### src/rtl/ntp_sync_ctrl.sv
// Time-sync sequencer: reduces HPS Unix seconds to seconds-of-day, aligns the load to PPS, then ticks.
// Latency: strobe to ARMED 18 cycles; PPS pin to time_load/tick_1s is 3 clk edges; all outputs registered.
// Backpressure: none; strobe/PPS inputs are always accepted, and a new hps_time_valid overrides all activity.
//
// Ports:
//   clk_i             system clock
//   reset_i           synchronous active-high reset
//   hps_time_i        Unix seconds published by the HPS
//   hps_time_valid_i  one-cycle strobe qualifying hps_time_i
//   pps_in_i          asynchronous PPS from GPIO (rising edge = second boundary)
//   time_load_o       one-cycle strobe: display clock loads time_value_o
//   time_value_o      seconds-of-day to load (0..86399)
//   tick_1s_o         one-cycle strobe: display clock advances one second
//   sync_state_o      0 IDLE, 1 ARMED/CONVERT, 2 LOCKED, 3 HOLDOVER
//   miss_cnt_o        missed PPS count, saturating at 255
module ntp_sync_ctrl #(
    parameter int CLK_HZ      = 50_000_000,
    parameter int PPS_TOL     = 50_000,
    parameter int TZ_OFFSET_S = 0
) (
    input  logic        clk_i,
    input  logic        reset_i,
    input  logic [31:0] hps_time_i,
    input  logic        hps_time_valid_i,
    input  logic        pps_in_i,
    output logic        time_load_o,
    output logic [16:0] time_value_o,
    output logic        tick_1s_o,
    output logic [1:0]  sync_state_o,
    output logic [7:0]  miss_cnt_o
);

    // ------------------------------------------------------------------
    // Constants
    // ------------------------------------------------------------------
    localparam int SEC_MAX = CLK_HZ + PPS_TOL - 1;
    localparam int CW      = $clog2(SEC_MAX + 1);

    localparam logic [CW-1:0] SEC_NOM_C = CW'(CLK_HZ - 1);
    localparam logic [CW-1:0] SEC_MAX_C = CW'(SEC_MAX);
    localparam logic [CW-1:0] ACC_LO_C  = CW'(CLK_HZ - PPS_TOL);
    localparam logic [CW-1:0] TOL_C     = CW'(PPS_TOL);
    localparam logic [CW-1:0] ONE_C     = CW'(1);

    localparam logic [31:0] DAY_32   = 32'd86400;
    localparam logic [17:0] DAY_18   = 18'd86400;
    localparam logic [16:0] DAY_M1   = 17'd86399;
    localparam logic [17:0] TZ_18    = 18'(TZ_OFFSET_S);

    // Step counter values inside CONVERT: 0..15 reduction, 16 offset, 17 hand-off.
    localparam logic [4:0] STEP_TOD  = 5'd16;
    localparam logic [4:0] STEP_LAST = 5'd17;

    typedef enum logic [2:0] {
        ST_IDLE,
        ST_CONVERT,
        ST_ARMED,
        ST_LOCKED,
        ST_HOLD
    } state_e;

    // ------------------------------------------------------------------
    // State and registers
    // ------------------------------------------------------------------
    state_e         state_q, state_d;
    logic [CW-1:0]  sec_cnt_q, sec_cnt_d;
    logic [31:0]    rem_q, rem_d;
    logic [4:0]     step_q, step_d;
    logic [16:0]    tod_q, tod_d;
    logic           time_load_q, time_load_d;
    logic           tick_q, tick_d;
    logic [16:0]    time_value_q, time_value_d;
    logic [1:0]     sync_state_q, sync_state_d;
    logic [7:0]     miss_q, miss_d;

    logic           pps_s1_q, pps_s2_q, pps_s3_q;

    // ------------------------------------------------------------------
    // PPS synchroniser and edge detect. pps_edge is combinational off the
    // second sync stage so the FSM acts on the third edge after the pin rises.
    // ------------------------------------------------------------------
    logic pps_edge;
    assign pps_edge = pps_s2_q & ~pps_s3_q;

    // Window qualifiers on the free-running second counter.
    logic sec_at_nom, sec_at_max, pps_ok, pps_early;
    assign sec_at_nom = (sec_cnt_q == SEC_NOM_C);
    assign sec_at_max = (sec_cnt_q == SEC_MAX_C);
    assign pps_ok     = pps_edge & (sec_cnt_q >= ACC_LO_C);
    // An edge shortly after a holdover tick means the tick already covered it.
    assign pps_early  = pps_edge & (sec_cnt_q < TOL_C);

    // ------------------------------------------------------------------
    // Day-reduction datapath
    // ------------------------------------------------------------------
    logic [3:0]  shamt;
    logic [31:0] sub_val;
    logic [17:0] tod_sum;

    assign shamt   = 4'd15 - step_q[3:0];
    assign sub_val = DAY_32 << shamt;             // 86400<<15 still fits in 32 bits
    assign tod_sum = {1'b0, rem_q[16:0]} + TZ_18; // rem < 86400 once reduced

    // ------------------------------------------------------------------
    // Process 1: state and datapath registers
    // ------------------------------------------------------------------
    always_ff @(posedge clk_i) begin
        if (reset_i) begin
            state_q      <= ST_IDLE;
            sec_cnt_q    <= '0;
            rem_q        <= '0;
            step_q       <= '0;
            tod_q        <= '0;
            time_load_q  <= 1'b0;
            tick_q       <= 1'b0;
            time_value_q <= '0;
            sync_state_q <= 2'd0;
            miss_q       <= '0;
            pps_s1_q     <= 1'b0;
            pps_s2_q     <= 1'b0;
            pps_s3_q     <= 1'b0;
        end else begin
            state_q      <= state_d;
            sec_cnt_q    <= sec_cnt_d;
            rem_q        <= rem_d;
            step_q       <= step_d;
            tod_q        <= tod_d;
            time_load_q  <= time_load_d;
            tick_q       <= tick_d;
            time_value_q <= time_value_d;
            sync_state_q <= sync_state_d;
            miss_q       <= miss_d;
            pps_s1_q     <= pps_in_i;
            pps_s2_q     <= pps_s1_q;
            pps_s3_q     <= pps_s2_q;
        end
    end

    // ------------------------------------------------------------------
    // Process 2: next-state logic
    // ------------------------------------------------------------------
    always_comb begin
        state_d = state_q;
        if (hps_time_valid_i) begin
            // A fresh HPS time always restarts the sequence.
            state_d = ST_CONVERT;
        end else begin
            unique case (state_q)
                ST_IDLE:    state_d = ST_IDLE;
                ST_CONVERT: if (step_q == STEP_LAST) state_d = ST_ARMED;
                ST_ARMED: begin
                    if (pps_edge)        state_d = ST_LOCKED;
                    else if (sec_at_nom) state_d = ST_HOLD;
                end
                ST_LOCKED: begin
                    if (pps_ok)          state_d = ST_LOCKED;
                    else if (sec_at_max) state_d = ST_HOLD;
                end
                ST_HOLD: begin
                    if (pps_ok || pps_early) state_d = ST_LOCKED;
                end
                default:    state_d = ST_IDLE;
            endcase
        end
    end

    // ------------------------------------------------------------------
    // Process 3: output and datapath next values (registered above)
    // ------------------------------------------------------------------
    always_comb begin
        sec_cnt_d    = sec_cnt_q;
        rem_d        = rem_q;
        step_d       = step_q;
        tod_d        = tod_q;
        time_load_d  = 1'b0;
        tick_d       = 1'b0;
        time_value_d = time_value_q;
        miss_d       = miss_q;

        if (hps_time_valid_i) begin
            rem_d     = hps_time_i;
            step_d    = '0;
            miss_d    = '0;
            sec_cnt_d = '0;
        end else begin
            unique case (state_q)
                ST_IDLE: begin
                    sec_cnt_d = '0;
                end

                ST_CONVERT: begin
                    sec_cnt_d = '0;
                    step_d    = step_q + 5'd1;
                    if (step_q < STEP_TOD) begin
                        // Restoring division by 86400, quotient discarded.
                        if (rem_q >= sub_val) begin
                            rem_d = rem_q - sub_val;
                        end
                    end else if (step_q == STEP_TOD) begin
                        if (tod_sum >= DAY_18) begin
                            tod_d = 17'(tod_sum - DAY_18);
                        end else begin
                            tod_d = tod_sum[16:0];
                        end
                    end
                end

                ST_ARMED: begin
                    if (pps_edge || sec_at_nom) begin
                        // Load the second that is about to start.
                        time_load_d  = 1'b1;
                        time_value_d = (tod_q == DAY_M1) ? '0 : tod_q + 17'd1;
                        sec_cnt_d    = '0;
                    end else begin
                        sec_cnt_d = sec_cnt_q + ONE_C;
                    end
                end

                ST_LOCKED: begin
                    if (pps_ok) begin
                        tick_d    = 1'b1;
                        sec_cnt_d = '0;
                    end else if (sec_at_max) begin
                        // Late tick; restart at PPS_TOL so holdover keeps the nominal phase.
                        tick_d    = 1'b1;
                        miss_d    = (miss_q == 8'hFF) ? miss_q : miss_q + 8'd1;
                        sec_cnt_d = TOL_C;
                    end else begin
                        // Early edges are glitches: counting continues undisturbed.
                        sec_cnt_d = sec_cnt_q + ONE_C;
                    end
                end

                ST_HOLD: begin
                    if (pps_ok) begin
                        tick_d    = 1'b1;
                        sec_cnt_d = '0;
                    end else if (pps_early) begin
                        sec_cnt_d = '0;
                    end else if (sec_at_nom) begin
                        tick_d    = 1'b1;
                        sec_cnt_d = '0;
                    end else begin
                        sec_cnt_d = sec_cnt_q + ONE_C;
                    end
                end

                default: begin
                    sec_cnt_d = '0;
                end
            endcase
        end
    end

    // Reported state follows the next state so it lines up with the strobes.
    always_comb begin
        sync_state_d = 2'd0;
        unique case (state_d)
            ST_IDLE:    sync_state_d = 2'd0;
            ST_CONVERT: sync_state_d = 2'd1;
            ST_ARMED:   sync_state_d = 2'd1;
            ST_LOCKED:  sync_state_d = 2'd2;
            ST_HOLD:    sync_state_d = 2'd3;
            default:    sync_state_d = 2'd0;
        endcase
    end

    assign time_load_o  = time_load_q;
    assign time_value_o = time_value_q;
    assign tick_1s_o    = tick_q;
    assign sync_state_o = sync_state_q;
    assign miss_cnt_o   = miss_q;

endmodule

### config.mk
export PLATFORM = asap7
export DESIGN_NAME = ntp_sync_ctrl
export DESIGN_NICKNAME = d
export VERILOG_FILES = /design/src/rtl/ntp_sync_ctrl.sv
export SDC_FILE = /design/constraint.sdc
export NUM_CORES = 1
export LEC_CHECK = 0
export BUFFER_PORTS_ARGS = -buffer_cell BUFx2_ASAP7_75t_R
export CAP_MARGIN = 25
export CORE_AREA = 1.2 1.2 15.7 15.9
export CORNER = TC
export DETAILED_ROUTE_END_ITERATION = 6
export DIE_AREA = 0 0 16.9 17.1
export GPL_TIMING_DRIVEN = 0
export PLACE_DENSITY = 0.83
export SETUP_SLACK_MARGIN = 2.0
export SLEW_MARGIN = 10
export SYNTH_ARGS = -nofsm -noshare
export SYNTH_HDL_FRONTEND = slang
export SYNTH_SLANG_ARGS = --single-unit
### constraint.sdc
# times in ps, capacitances in fF
create_clock -name clk_i -period 480 [get_ports clk_i]
set_input_delay 48 -clock clk_i [delete_from_list [all_inputs] [get_ports clk_i]]
set_output_delay 48 -clock clk_i [all_outputs]
set_load 1 [all_outputs]
======== Word level (Yosys, flattened, before mapping) ========
Cells that the tools add are included.
word-level totals
  flip-flop bits (word level) ............. 115
cells by class
  equal/unequal tests ..................... 14
  multiplexer cells ....................... 29
  reductions and logical operators ........ 12
  shift operators ......................... 1
  add/sub/neg operators ................... 7
  bitwise operators ....................... 9
  $lt $le $gt $ge ......................... 5
operators by type and width
  kind                                                                            number
  26-bit 2-to-1 mux                                                               6
  32-bit 2-to-1 mux                                                               4
  26-bit case mux with 3 select lines                                             1
  26-bit equality test, second input constant                                     2
  17-bit 2-to-1 mux                                                               2
  32-bit greater-or-equal comparator                                              1
  17-bit by 4-bit left shift with 32-bit output, first input constant             1
  32-bit subtractor                                                               1
  26-bit by 1-bit adder with 26-bit output, second input constant                 1
  26-bit greater-or-equal comparator, second input constant                       1
  26-bit by 16-bit less-than comparator with 1-bit output, second input constant  1
  3-bit 2-to-1 mux                                                                7
  17-bit by 1-bit adder with 17-bit output, second input constant                 1
  17-bit equality test, second input constant                                     1
  17-bit greater-or-equal comparator, second input constant                       1
  17-bit subtractor, second input constant                                        1
  3-bit by 2-bit equality test with 1-bit output, second input constant           4
  3-bit case mux with 4 select lines                                              1
  5-bit equality test, second input constant                                      2
  8-bit by 1-bit adder with 8-bit output, second input constant                   1
  8-bit equality test, second input constant                                      1
  4-bit AND reduction                                                             2
  3-bit by 1-bit equality test with 1-bit output, second input constant           2
  3-bit equality test, second input constant                                      2
  other kinds (13)                                                                30

======== Depth between registers and ports, before layout ========
Gate-level depths: netlist (run 1).
  word-level depth ........................ 10
  depth in mapped cells ................... 15

======== Worst setup path before layout (run 1) ========
No wires, ideal clock.
  kind .................................... register to register
  start point ............................. reg sec_cnt_q[5]
  end point ............................... reg sec_cnt_q[25]
  period minus slack after synthesis ...... 461.3 ps
  required time ........................... 465.1 ps
  arrival time ............................ 446.4 ps
  slack ................................... 18.7 ps
  cell stages (with the launch flop) ...... 12
  cell sequence ........................... DFFHQNx1 > BUFx4f > OR4x1 > OR4x1 > OR2x2 > OR3x2 > OR2x2 > OR4x1 > OR3x1 > OR2x2 > XOR2x2 > AND2x4
between the ends
  word-level cells in the longest chain between the ends .. 5
  elaborated cells on any way between the ends .. 15
  those cells by class .................... add/sub: 1; order compare: 2; eq/ne: 2; mux: 7; bitwise: 2; reduce/logical: 1
ends and longest elaborated chain
  what                                                              line           text
  start, declared                                                   66             logic [CW-1:0] sec_cnt_q, sec_cnt_d;
  start signal, assigned                                            124            sec_cnt_q <= sec_cnt_d;
  26-bit by 1-bit adder with 26-bit output (tied with other cells)  215, 230, 244
  26-bit 2-to-1 mux / 1-bit AND (equally long branches)             240, 91
  26-bit 2-to-1 mux                                                 238            end else if (pps_early) begin
  26-bit 2-to-1 mux                                                 235            if (pps_ok) begin
  26-bit case mux with 3 select lines *                             186            unique case (state_q)
Every way passes the cells marked *; elsewhere a longest branch is shown, timed or not.
A chain may end at the register's enable or synchronous reset.

======== Final worst setup path (run 1) ========
  start point ............................. reg step_q[2]
  end point ............................... reg rem_q[8]
between the ends
  word-level cells in the longest chain between the ends .. 7
  elaborated cells on any way between the ends .. 12
  those cells by class .................... add/sub: 2; order compare: 2; shift: 1; mux: 4; reduce/logical: 3
ends and longest elaborated chain
  what                                           line  text
  start, declared                                68    logic [4:0] step_q, step_d;
  start signal, assigned                         126   step_q <= step_d;
  4-bit subtractor                               100   assign shamt = 4'd15 - step_q[3:0];
  17-bit by 4-bit left shift with 32-bit output  101   assign sub_val = DAY_32 << shamt;
  32-bit subtractor                              197   rem_d = rem_q - sub_val;
  32-bit 2-to-1 mux                              196   if (rem_q >= sub_val) begin
  32-bit 2-to-1 mux                              194   if (step_q < STEP_TOD) begin
  32-bit 2-to-1 mux                              186
  32-bit 2-to-1 mux                              180   if (hps_time_valid_i) begin
  end signal, assigned                           125   rem_q <= rem_d;
  end, declared                                  67    logic [31:0] rem_q, rem_d;
Parallel ways exist; a longest one is shown, timed or not. The select of a mux whose other input is x is not followed.

==> results of run 1 <==
[Yosys cell counts (25+ instances only)]
| cell | number | area [µm²] |
|---|---|---|
| OA21x2 | 75 | 7.65 |
| INVx1 | 83 | 3.63 |
| XNOR2x2 | 44 | 7.06 |
| NOR2x1 | 52 | 4.55 |
| OR2x2 | 38 | 3.32 |
| BUFx2 | 68 | 4.96 |
| OAI21x1 | 25 | 2.92 |
| OA211x2 | 45 | 5.25 |
| AO21x1 | 71 | 6.21 |
| AND2x2 | 69 | 6.04 |
| OR3x1 | 53 | 4.64 |
| AND3x1 | 67 | 5.86 |
| DFFHQNx1 | 115 | 33.5 |
| NAND2x1 | 75 | 6.56 |
[cell type report]
class | instances | area [µm²] | area share (%)
Clock buffer | 22 | 4.72 | 3.23
Buffer | 81 | 7.16 | 4.90
Inverter | 85 | 3.76 | 2.57
Tap cell | 106 | 3.09 | 2.12
Multi-Input combinational cell | 795 | 84.9 | 58.1
Clock inverter | 10 | 1.22 | 0.838
Sequential cell | 115 | 33.5 | 23.0
Timing Repair Buffer | 101 | 7.73 | 5.29
[what timing repair did]
action / 4_1_cts / 5_1_grt
cloned: 0 / 1
pin swaps: 1 / 10
resized for setup: 15 / 20
setup endpoints to repair: 28 / 28
hold buffers: 12 / 2
setup buffers: 6 / 18
endpoints found under the hold margin: 13 / 2
[worst reg2reg max path, delay by kind of cell, from the launching register on]
kind            cells  stage delay, ps
simple gates        7             202
compound gates      3             110
buf+inv             3              82
flops               1              64
[power groups by stage]
stage               Combinational, mW  Clock (mW)  Sequential (mW)
floorplan                       0.119           0            0.303
global placement                0.137           0            0.304
detailed placement              0.138           0            0.304
CTS                             0.141       0.362            0.295
global route                    0.151       0.371            0.295
finish                          0.146       0.359            0.295
[registers in the layout, indices dropped and copies added (netlist names), 2 cells and up]
signal and count:
rem_q 32, sec_cnt_q 26, miss_cnt_o 8, step_q 5, tod_q 17, time_value_o 17, sync_state_o 2, state_q 3
[metrics by stage]
step / TNS (ps) / instances / utilization (%) / hold slack [ps]
after detailed placement: -514 / 1247 / 66.0 / 51.1
final: 0 / 1315 / 70.8 / 3.93
after floorplan: 0 / 1079 / - / 48.9
after global placement: -477 / 1247 / 66.0 / 51.1
after global routing: -6.70 / 1315 / 70.8 / 0.390
after CTS: 0 / 1297 / 69.8 / 0.128
[per-layer routing]
| layer | routed length [µm] | up-vias |
|---|---|---|
| M3 | 1400 | 857 |
| M7 | 0 | - |
| M2 | 1070 | 5567 |
| M6 | 2 | 0 |
| M4 | 433 | 77 |
| M1 | - | 4038 |
| M5 | 68 | 2 |
[logic make-up after synthesis]
logic type / share of synthesized area, %
AO/OA/AOI/OAI: 28.2
XOR/XNOR: 7.75
adder cells (fa/ha/maj): 0.715
buffers and inverters: 8.09
flip-flops: 26.1
AND/OR/NAND/NOR: 29.2
[worst paths after layout]
kind | from | endpoint | slack [ps] | cells after the start
worst max register to register | step_q[2] | rem_q[8] | 8 | 13
worst min register to register | pps_s1_q | pps_s2_q | 51 | 1
worst max-delay path | step_q[2] | rem_q[8] | 8 | 13
worst min-delay path | hps_time_i[29] | rem_q[29] | 4 | 4
==> impl_metrics.py, run 1 <==
metrics = {
    "floorplan": {
        "core_um2": 206,
        "num_io_pins": 65,
        "fp.dieW_um": 16.9,
        "die_h_um": 17.1,
        "initial_utilization_pct": 62.3,
        "row_count": 53,
        "die_area_um2": 289,
    },
    "routing": {
        "wirelength_um": 2970,
        "via_per_inst": 8.02,
        "drt_iter0_drc": 268,
        "first_pass_iters": 4,
        "num_vias": 10500,
        "drc": 0,
        "wl_per_cell_um": 2.26,
        "ant_nets": 0,
    },
    "power_and_ir_drop": {
        "power_uw": 799,
        "switching_share_pct": 27.0,
        "p_clk_share_pct": 44.9,
        "p_sw_uw": 216,
        "vdd_ir_drop_max_uv": 2850,
        "p_leak_nw": 149,
        "combPwrFrac_pct": 18.2,
        "power.internal_uw": 583,
        "p_per_area_nw_per_um2": 5470,
        "seq_power_share_pct": 36.9,
    },
    "critical_path": {
        "critPathTopFamily": "simple AND/OR/NAND/NOR gates",
        "crit_chain": "BUFx3 -> AND2x2 -> AND3x1 -> BUFx3 -> AND2x2 -> AO221x2 -> OR3x1 -> OR5x1 -> NAND2x1 -> AO21x2 -> BUFx6f -> AND2x2 -> OA31x2",
        "cp_max_fo": 10,
        "worst-setup-path-type": "flop to flop",
        "cpMostUsedCell": "AND2x2",
        "crit_required_ps": 551,
        "worstPathArrival_ps": 542,
        "slowest_stage": "DFFHQNx1",
        "setup.worst_path.end_class": "flop",
        "crit_buf_inv": 3,
        "critical-path-max-stage-delay_ps": 64,
        "crit_path_start_kind": "flop",
    },
    "cells_and_area": {
        "layout_common_cells": "134 x BUFx2, 114 x DFFHQNx1, 82 x INVx1",
        "fillCellCount": 1074,
        "fin_nets": 1232,
        "drive_above_1_share_pct": 44.5,
        "layout_commonest_cell": "BUFx2",
        "syn2layout_area_growth_pct": 13.7,
        "design_area_um2": 146,
        "diodes": 0,
    },
    "sta": {
        "fin_crit_ps": 472,
        "worstMarginPinSlew_ps": 79.6,
        "finalWorstSetupSlack_ps": 8.30,
        "slew_violations": 0,
        "fin_crit_sh_pct": 98.3,
        "finalHoldViolations": 0,
        "max_freq_mhz": 2120,
        "skew_ps": 6.00,
        "setup_violations": 0,
        "relSlewSlack_pct": 75.1,
    },
    "clock_tree": {
        "cts.path.max_buffers": 2,
        "cts_sinks": 115,
        "cts_tree": "done",
        "clk_pin_slew_ps": 15,
        "cts-htree-levels": 4,
        "cts_root_buffer": "BUFx4",
        "cts_buffers": 17,
        "clk_latency_ps": 86,
    },
    "place": {
        "placed_cell_area_um2": 136,
        "globalplace.congestion": 0.615,
        "pre_cts_slack_ps": -30.0,
        "dp_hpwl_um": 2180,
        "io_buffers": 62,
    },
    "synthesis": {
        "yosys_warnings": 1,
        "ys_types": 44,
        "postSynthAreaPerCell_um2": 0.119,
        "synth_top_flop_cell": "DFFHQNx1",
        "synthesis.instances": 1079,
        "synth_nets": 1115,
        "ys_seq_area_share_pct": 26.1,
        "syn_area_um2": 129,
        "yosys_register_bits": 115,
        "async_flop_share_pct": 0,
    },
    "global_route": {
        "grt_overflow": 0,
        "grt_max_degree": 17,
        "grt_util_m2_pct": 28.7,
        "grt-busiest-layer": "M2",
        "grt_use_m3_pct": 23.2,
        "grt_pass1_wl_um": 4520,
        "grt_pass1_vias": 9181,
        "grt_use_m4_pct": 3.73,
        "grt_use_total_pct": 12.0,
    },
    "outcome": {
        "status": "complete, no violations",
    },
    "hold_path": {
        "holdCritPathClass": "input pin to flop",
    },
    "job": {
        "maxCapViolCount": 0,
    },
}
(Power assumes the default switching activity.)
==> inputs of run 2 (changes only) <==
==> config.mk (replaced) <==
export PLATFORM = asap7
export DESIGN_NAME = ntp_sync_ctrl
export DESIGN_NICKNAME = d
export VERILOG_FILES = /design/src/rtl/ntp_sync_ctrl.sv
export SDC_FILE = /design/constraint.sdc
export NUM_CORES = 1
export LEC_CHECK = 0
export BUFFER_PORTS_ARGS = -buffer_cell BUFx3_ASAP7_75t_R
export CAP_MARGIN = 25
export CORE_AREA = 1.2 1.2 16.6 16.8
export CORNER = TC
export DETAILED_ROUTE_END_ITERATION = 6
export DIE_AREA = 0 0 17.8 18
export GPL_TIMING_DRIVEN = 0
export PLACE_DENSITY = 0.75
export SETUP_SLACK_MARGIN = 2.0
export SLEW_MARGIN = 10
export SYNTH_ARGS = -nofsm -noshare
export SYNTH_HDL_FRONTEND = slang
export SYNTH_SLANG_ARGS = --single-unit
==> impl_metrics.py, run 2 (synthesis results as in run 1) <==
metrics = {
    "outcome": {
        "status": "complete, no violations",
    },
    "sta": {
        "rsz0062_at_grt": "true",
        "max_freq_mhz": 2120,
        "skew_ps": 11.9,
        "relSlewSlack_pct": 73.3,
        "slew_violations": 0,
        "fin_crit_ps": 472,
        "finalHoldViolations": 0,
        "worstMarginPinSlew_ps": 85.4,
        "worst_hold_slack_ps": 3.88,
        "fin_crit_sh_pct": 98.3,
        "setup_violations": 0,
    },
    "power_and_ir_drop": {
        "vdd_ir_drop_max_uv": 2870,
        "p_per_area_nw_per_um2": 5530,
        "p_leak_nw": 153,
    },
    "cells_and_area": {
        "layout_common_cells": "114 x DFFHQNx1, 87 x BUFx3, 85 x BUFx2",
        "fillCellCount": 1275,
        "finalNonFillerCells": 1330,
        "regMostFlops": "rem_q",
        "utilization_pct": 62.9,
        "diodes": 0,
        "syn2layout_area_growth_pct": 15.5,
        "design_area_um2": 148,
        "fin_nets": 1239,
        "largest_register_ffs": 32,
        "top_regs": "rem_q x32, sec_cnt_q x26",
        "drive_above_1_share_pct": 44.8,
        "layout_commonest_cell": "DFFHQNx1",
    },
    "floorplan": {
        "die_area_um2": 320,
        "die_h_um": 18,
        "num_io_pins": 65,
        "row_count": 57,
        "initial_utilization_pct": 54.5,
        "fp.dieW_um": 17.8,
        "core_um2": 236,
    },
    "clock_tree": {
        "cts-htree-levels": 4,
        "cts_root_buffer": "BUFx4",
        "cts_buffers": 17,
        "clk_pin_slew_ps": 16,
        "cts_tree": "done",
        "cts.path.max_buffers": 2,
        "clk_latency_ps": 89,
        "cts_sinks": 115,
    },
    "critical_path": {
        "r2r_slack_ps": 8,
        "cp_max_fo": 10,
        "slowest_stage": "DFFHQNx2",
        "setup.worst_path.end_class": "flop",
        "crit_chain": "BUFx3 -> BUFx3 -> BUFx2 -> BUFx3 -> AO32x1 -> AO222x2 -> AO221x1 -> OA211x2 -> OR3x1 -> OA21x2 -> AO32x1",
        "cpMostUsedCell": "BUFx3",
        "worst-setup-path-type": "flop to flop",
        "worstPathArrival_ps": 551,
        "crit_required_ps": 559,
        "reg2regPathDepth": 11,
        "r2r-end": "rem_q[31]",
        "critical-path-max-stage-delay_ps": 75,
        "crit_buf_inv": 4,
        "r2r-start": "step_q[0]",
        "critPathTopFamily": "compound AO/OA/AOI/OAI gates",
        "crit_path_start_kind": "flop",
    },
    "job": {
        "maxCapViolCount": 0,
    },
    "routing": {
        "via_per_inst": 7.95,
        "wirelength_um": 3060,
        "ant_nets": 0,
        "num_vias": 10600,
        "drc": 0,
        "first_pass_iters": 4,
        "drt_iter0_drc": 309,
        "wl_per_cell_um": 2.30,
    },
    "global_route": {
        "grt_use_total_pct": 11.4,
        "grt_pass1_vias": 9236,
        "grt_max_degree": 17,
        "grt_overflow": 0,
        "grt_pass1_wl_um": 4740,
    },
    "place": {
        "placed_cell_area_um2": 137,
        "globalplace.congestion": 0.603,
        "dp_cells": 1255,
        "dp_hpwl_um": 2240,
        "io_buffers": 62,
    },
    "hold_path": {
        "holdCritPathClass": "input pin to flop",
        "hold_path_depth": 4,
        "hold_end": "rem_q[27]",
        "hp-start": "hps_time_i[27]",
    },
}
run 2: cell count changes in the layout (fill, tap and decap cells not counted), sizes merged:
cell     change
CKINVDC      +1
BUF          +6
run 2: worst max path at each step:
stage	slack, ps	depth (start not counted)	end	from
floorplan	19	11	sec_cnt_q[25]	sec_cnt_q[5]
global placement	-32	12	rem_q[23]	step_q[3]
detailed placement	-32	12	rem_q[18]	step_q[3]
CTS	2	14	rem_q[28]	step_q[2]
global route	0.7	14	rem_q[28]	step_q[0]
finish	8	11	rem_q[31]	step_q[0]
run 2: worst min-delay path: stages:
cell and delay, ps:
BUFx3 15, NAND2x1 9, OA21x2 18, AOI21x1 8
run 2: what timing repair did:
action,CTS,global route
gates resized for setup,18,19
endpoints found under the setup margin,31,30
endpoints found under the hold margin,13,16
hold buffers,12,14
gates cloned,0,0
setup buffers,10,8
pin swaps,5,11
run 2: layout make-up:
cell class                      count  area, µm²  area share, %
Clock inverter                     11       1.63           1.10
Sequential cell                   115       33.5           22.6
Inverter                           85       3.76           2.53
Timing Repair Buffer              106       8.95           6.03
Clock buffer                       21       4.80           3.23
Multi-Input combinational cell    795       85.0           57.2
Buffer                             83       7.48           5.04
Tap cell                          114       3.32           2.24
run 2: power breakdown:
group	switching (mW)	internal [mW]	leakage, nW
clock network	0.151	0.227	8.88
registers	0.00424	0.290	25.5
logic	0.0722	0.0763	118
run 2: metrics by stage:
stage	TNS, ps	setup slack, ps	total power, mW
floorplan	0	18.7	0.422
global placement	-570	-32.0	0.444
detailed placement	-560	-31.9	0.444
CTS	0	2.31	0.817
global route	0	0.737	0.838
finish	0	8.13	0.821
run 2: per-layer routing:
layer  part of all wire (%)  wire length, µm  track usage, %
M7                        0                0               0
M6                        0                0               0
M5                      2.2               67            2.26
M4                       12              367            2.80
M3                       48             1470            22.9
M2                       38             1150            27.5
==> inputs of run 3 (changes only) <==
--- a/config.mk
+++ b/config.mk
@@ -5,14 +5,15 @@
 export SDC_FILE = /design/constraint.sdc
 export NUM_CORES = 1
 export LEC_CHECK = 0
+export ABC_AREA = 1
 export BUFFER_PORTS_ARGS = -buffer_cell BUFx3_ASAP7_75t_R
 export CAP_MARGIN = 25
-export CORE_AREA = 1.2 1.2 16.6 16.8
+export CORE_AREA = 1.2 1.2 16.7 16.9
 export CORNER = TC
 export DETAILED_ROUTE_END_ITERATION = 6
-export DIE_AREA = 0 0 17.8 18
+export DIE_AREA = 0 0 17.9 18.1
 export GPL_TIMING_DRIVEN = 0
-export PLACE_DENSITY = 0.75
+export PLACE_DENSITY = 0.74
 export SETUP_SLACK_MARGIN = 2.0
 export SLEW_MARGIN = 10
 export SYNTH_ARGS = -nofsm -noshare
==> impl_metrics.py, run 3 <==
metrics = {
    "outcome": {
        "status": "complete, no violations",
    },
    "synthesis": {
        "yosysMostFrequentCell": "INVx1",
        "synth_adder_area_share_pct": 0.203,
        "synthTopCellsByArea": "DFFHQNx1 26%, AOI21x1 9.6%, NOR2x1 8.2%",
        "ys_types": 35,
        "yosys.area.top_type": "DFFHQNx1",
        "synth_compound_area_share_pct": 27.5,
        "synthXorXnorAreaFrac_pct": 6.59,
        "synth-simple-area-share_pct": 30.4,
        "yosys_register_bits": 115,
        "synth_comb_area_leader": "simple AND/OR/NAND/NOR gates",
        "postSynthAreaPerCell_um2": 0.114,
        "syn_area_um2": 129,
        "synth.top_cells.by_count": "181 x INVx1, 121 x NOR2x1, 115 x DFFHQNx1",
        "synth_nets": 1171,
        "ys_seq_area_share_pct": 26.0,
        "synth_top_flop_cell": "DFFHQNx1",
        "yosys_warnings": 1,
        "async_flop_share_pct": 0,
        "synthesis.instances": 1135,
        "synth_top_area_share_pct": 26.0,
    },
    "global_route": {
        "grt_max_degree": 17,
        "grt_pass1_wl_um": 4210,
        "grt_pass1_vias": 8673,
        "grt_overflow": 0,
        "grt_use_total_pct": 10.1,
    },
    "place": {
        "globalplace.congestion": 0.588,
        "placed_cell_area_um2": 138,
        "dp_hpwl_um": 2140,
        "io_buffers": 63,
        "dp_cells": 1312,
    },
    "power_and_ir_drop": {
        "power_uw": 897,
        "p_sw_uw": 243,
        "combPwrFrac_pct": 19.9,
        "p_leak_nw": 143,
        "vdd_ir_drop_max_uv": 2580,
        "switching_share_pct": 27.1,
        "p_per_area_nw_per_um2": 6080,
        "seq_power_share_pct": 33.2,
        "p_clk_share_pct": 46.9,
        "power.internal_uw": 654,
    },
    "sta": {
        "rsz0062_at_grt": "false",
        "skew_ps": 10.6,
        "fin_crit_ps": 463,
        "relSlewSlack_pct": 72.4,
        "fin_crit_sh_pct": 96.6,
        "slew_violations": 0,
        "setup_violations": 0,
        "max_freq_mhz": 2160,
        "finalHoldViolations": 0,
        "worstMarginPinSlew_ps": 88.4,
        "tns_ps": 0,
    },
    "cells_and_area": {
        "multiInputGateArea_um2": 83.5,
        "diodes": 0,
        "fillCellCount": 1293,
        "syn2layout_area_growth_pct": 14.4,
        "layout_common_cells": "181 x INVx1, 121 x NOR2x1, 115 x DFFHQNx1",
        "top_regs": "rem_q x32, sec_cnt_q x26",
        "layout_commonest_cell": "INVx1",
        "largest_register_ffs": 32,
        "finalNonFillerCells": 1378,
        "regArea_um2": 33.5,
        "fin_nets": 1287,
        "drive_above_1_share_pct": 30.5,
        "regMostFlops": "rem_q",
        "design_area_um2": 148,
    },
    "critical_path": {
        "worstPathArrival_ps": 528,
        "cp_max_fo": 10,
        "worst-setup-path-type": "flop to flop",
        "crit_required_ps": 544,
        "crit_path_start_kind": "flop",
        "setup.worst_path.end_class": "flop",
    },
    "clock_tree": {
        "cts_sinks": 115,
        "cts_root_buffer": "BUFx4",
        "cts_buffers": 17,
        "cts.path.max_buffers": 2,
        "cts-htree-levels": 4,
        "clk_latency_ps": 89,
        "clk_pin_slew_ps": 15,
        "cts_tree": "done",
    },
    "floorplan": {
        "row_count": 57,
        "num_io_pins": 65,
        "fp.dieW_um": 17.9,
        "core_um2": 238,
        "initial_utilization_pct": 54.3,
        "die_area_um2": 324,
        "die_h_um": 18.1,
    },
    "routing": {
        "via_per_inst": 6.95,
        "num_vias": 9577,
        "ant_nets": 0,
        "wl_per_cell_um": 1.92,
        "drt_iter0_drc": 81,
        "wirelength_um": 2650,
        "drc": 0,
        "first_pass_iters": 3,
    },
    "hold_path": {
        "holdCritPathClass": "input pin to flop",
    },
    "job": {
        "maxCapViolCount": 0,
    },
}
-- run 3: cell count changes after synthesis, moves of 12 or more --
cell     change
INVx1       +98
AOI21x1     +93
NOR2x1      +69
OR3x1       -41
BUFx2       -40
XNOR2x2     -38
OA211x2     -36
OAI21x1     +36
OR2x2       -35
XOR2x2      +30
NAND3x1     +26
AO22x1      -21
AO221x1     -16
AO32x1      -12
-- run 3: stage by stage --
stage / setup WS (ps) / util [%] / hold WS [ps]
5_1_grt: 1.73 / 62.1 / 0.249
4_1_cts: 4.38 / 61.6 / 0.231
6_report: 16.6 / 62.1 / 2.94
2_1_floorplan: 37.7 / - / 48.9
3_3_place_gp: 0.725 / 58.0 / 51.0
3_5_place_dp: 0.875 / 58.0 / 50.4
-- run 3: area by class of cell --
class                      count  share of cell area (%)
tap                          114                    2.25
buffer                        41                    2.61
sequential                   115                    22.7
inverter                     188                    5.66
clock inverter                 4                   0.395
multi-input combinational    791                    56.5
clock buffer                  28                    4.35
timing repair buffer          97                    5.49
-- run 3: worst paths after layout --
path / cells after the start / endpoint / slack (ps) / startpoint
worst max-delay path: 19 / rem_q[11] / 17 / step_q[3]
worst min-delay path: 4 / rem_q[28] / 3 / hps_time_i[28]
worst max register to register: 19 / rem_q[11] / 17 / step_q[3]
worst min register to register: 1 / pps_s2_q / 51 / pps_s1_q
-- run 3: worst max-delay path, cell delays in order (launching register included) --
cell      delay (ps)
DFFHQNx1          54
BUFx6f            25
INVx3             11
BUFx6f            24
BUFx4f            30
NAND2x1           23
NAND2x1           20
AOI21x1           22
NOR2x2            19
INVx2             14
AOI21x1           14
OAI21x1           25
NAND2x1           19
AOI21x1           16
OAI21x1           18
BUFx6f            25
NAND2x2           13
BUFx6f            29
NAND2x1           13
AOI21x1           15
-- run 3: layer usage --
metal / track usage (%) / vias up / routed length, µm
M1: - / 3930 / -
M2: 24.5 / 5139 / 1090
M7: 0 / - / 0
M6: 0 / 0 / 0
M3: 20.2 / 439 / 1280
M4: 1.79 / 69 / 208
M5: 2.40 / 0 / 71
-- run 3: cells by family (layout without fill, tap and decap cells) --
family,count (synthesis),count (layout)
flops,115,115
xor+xnor,53,53
simple gates,410,410
buf+inv,229,358
compound gates,326,326
fa+ha+maj,2,2
-- run 3: power by group through the flow --
stage | Combinational [mW] | Clock [mW] | Sequential [mW]
after floorplan | 0.147 | 0 | 0.306
after global placement | 0.170 | 0 | 0.307
after detailed placement | 0.171 | 0 | 0.307
after CTS | 0.175 | 0.422 | 0.298
after global routing | 0.187 | 0.433 | 0.298
final | 0.179 | 0.421 | 0.298
-- run 3: repair_timing --
action	in CTS	in global routing
pin swaps	0	5
hold buffers	20	6
hold endpoints to repair	19	6
endpoints found under the setup margin	9	24
resized for setup	0	5
setup buffers	1	7
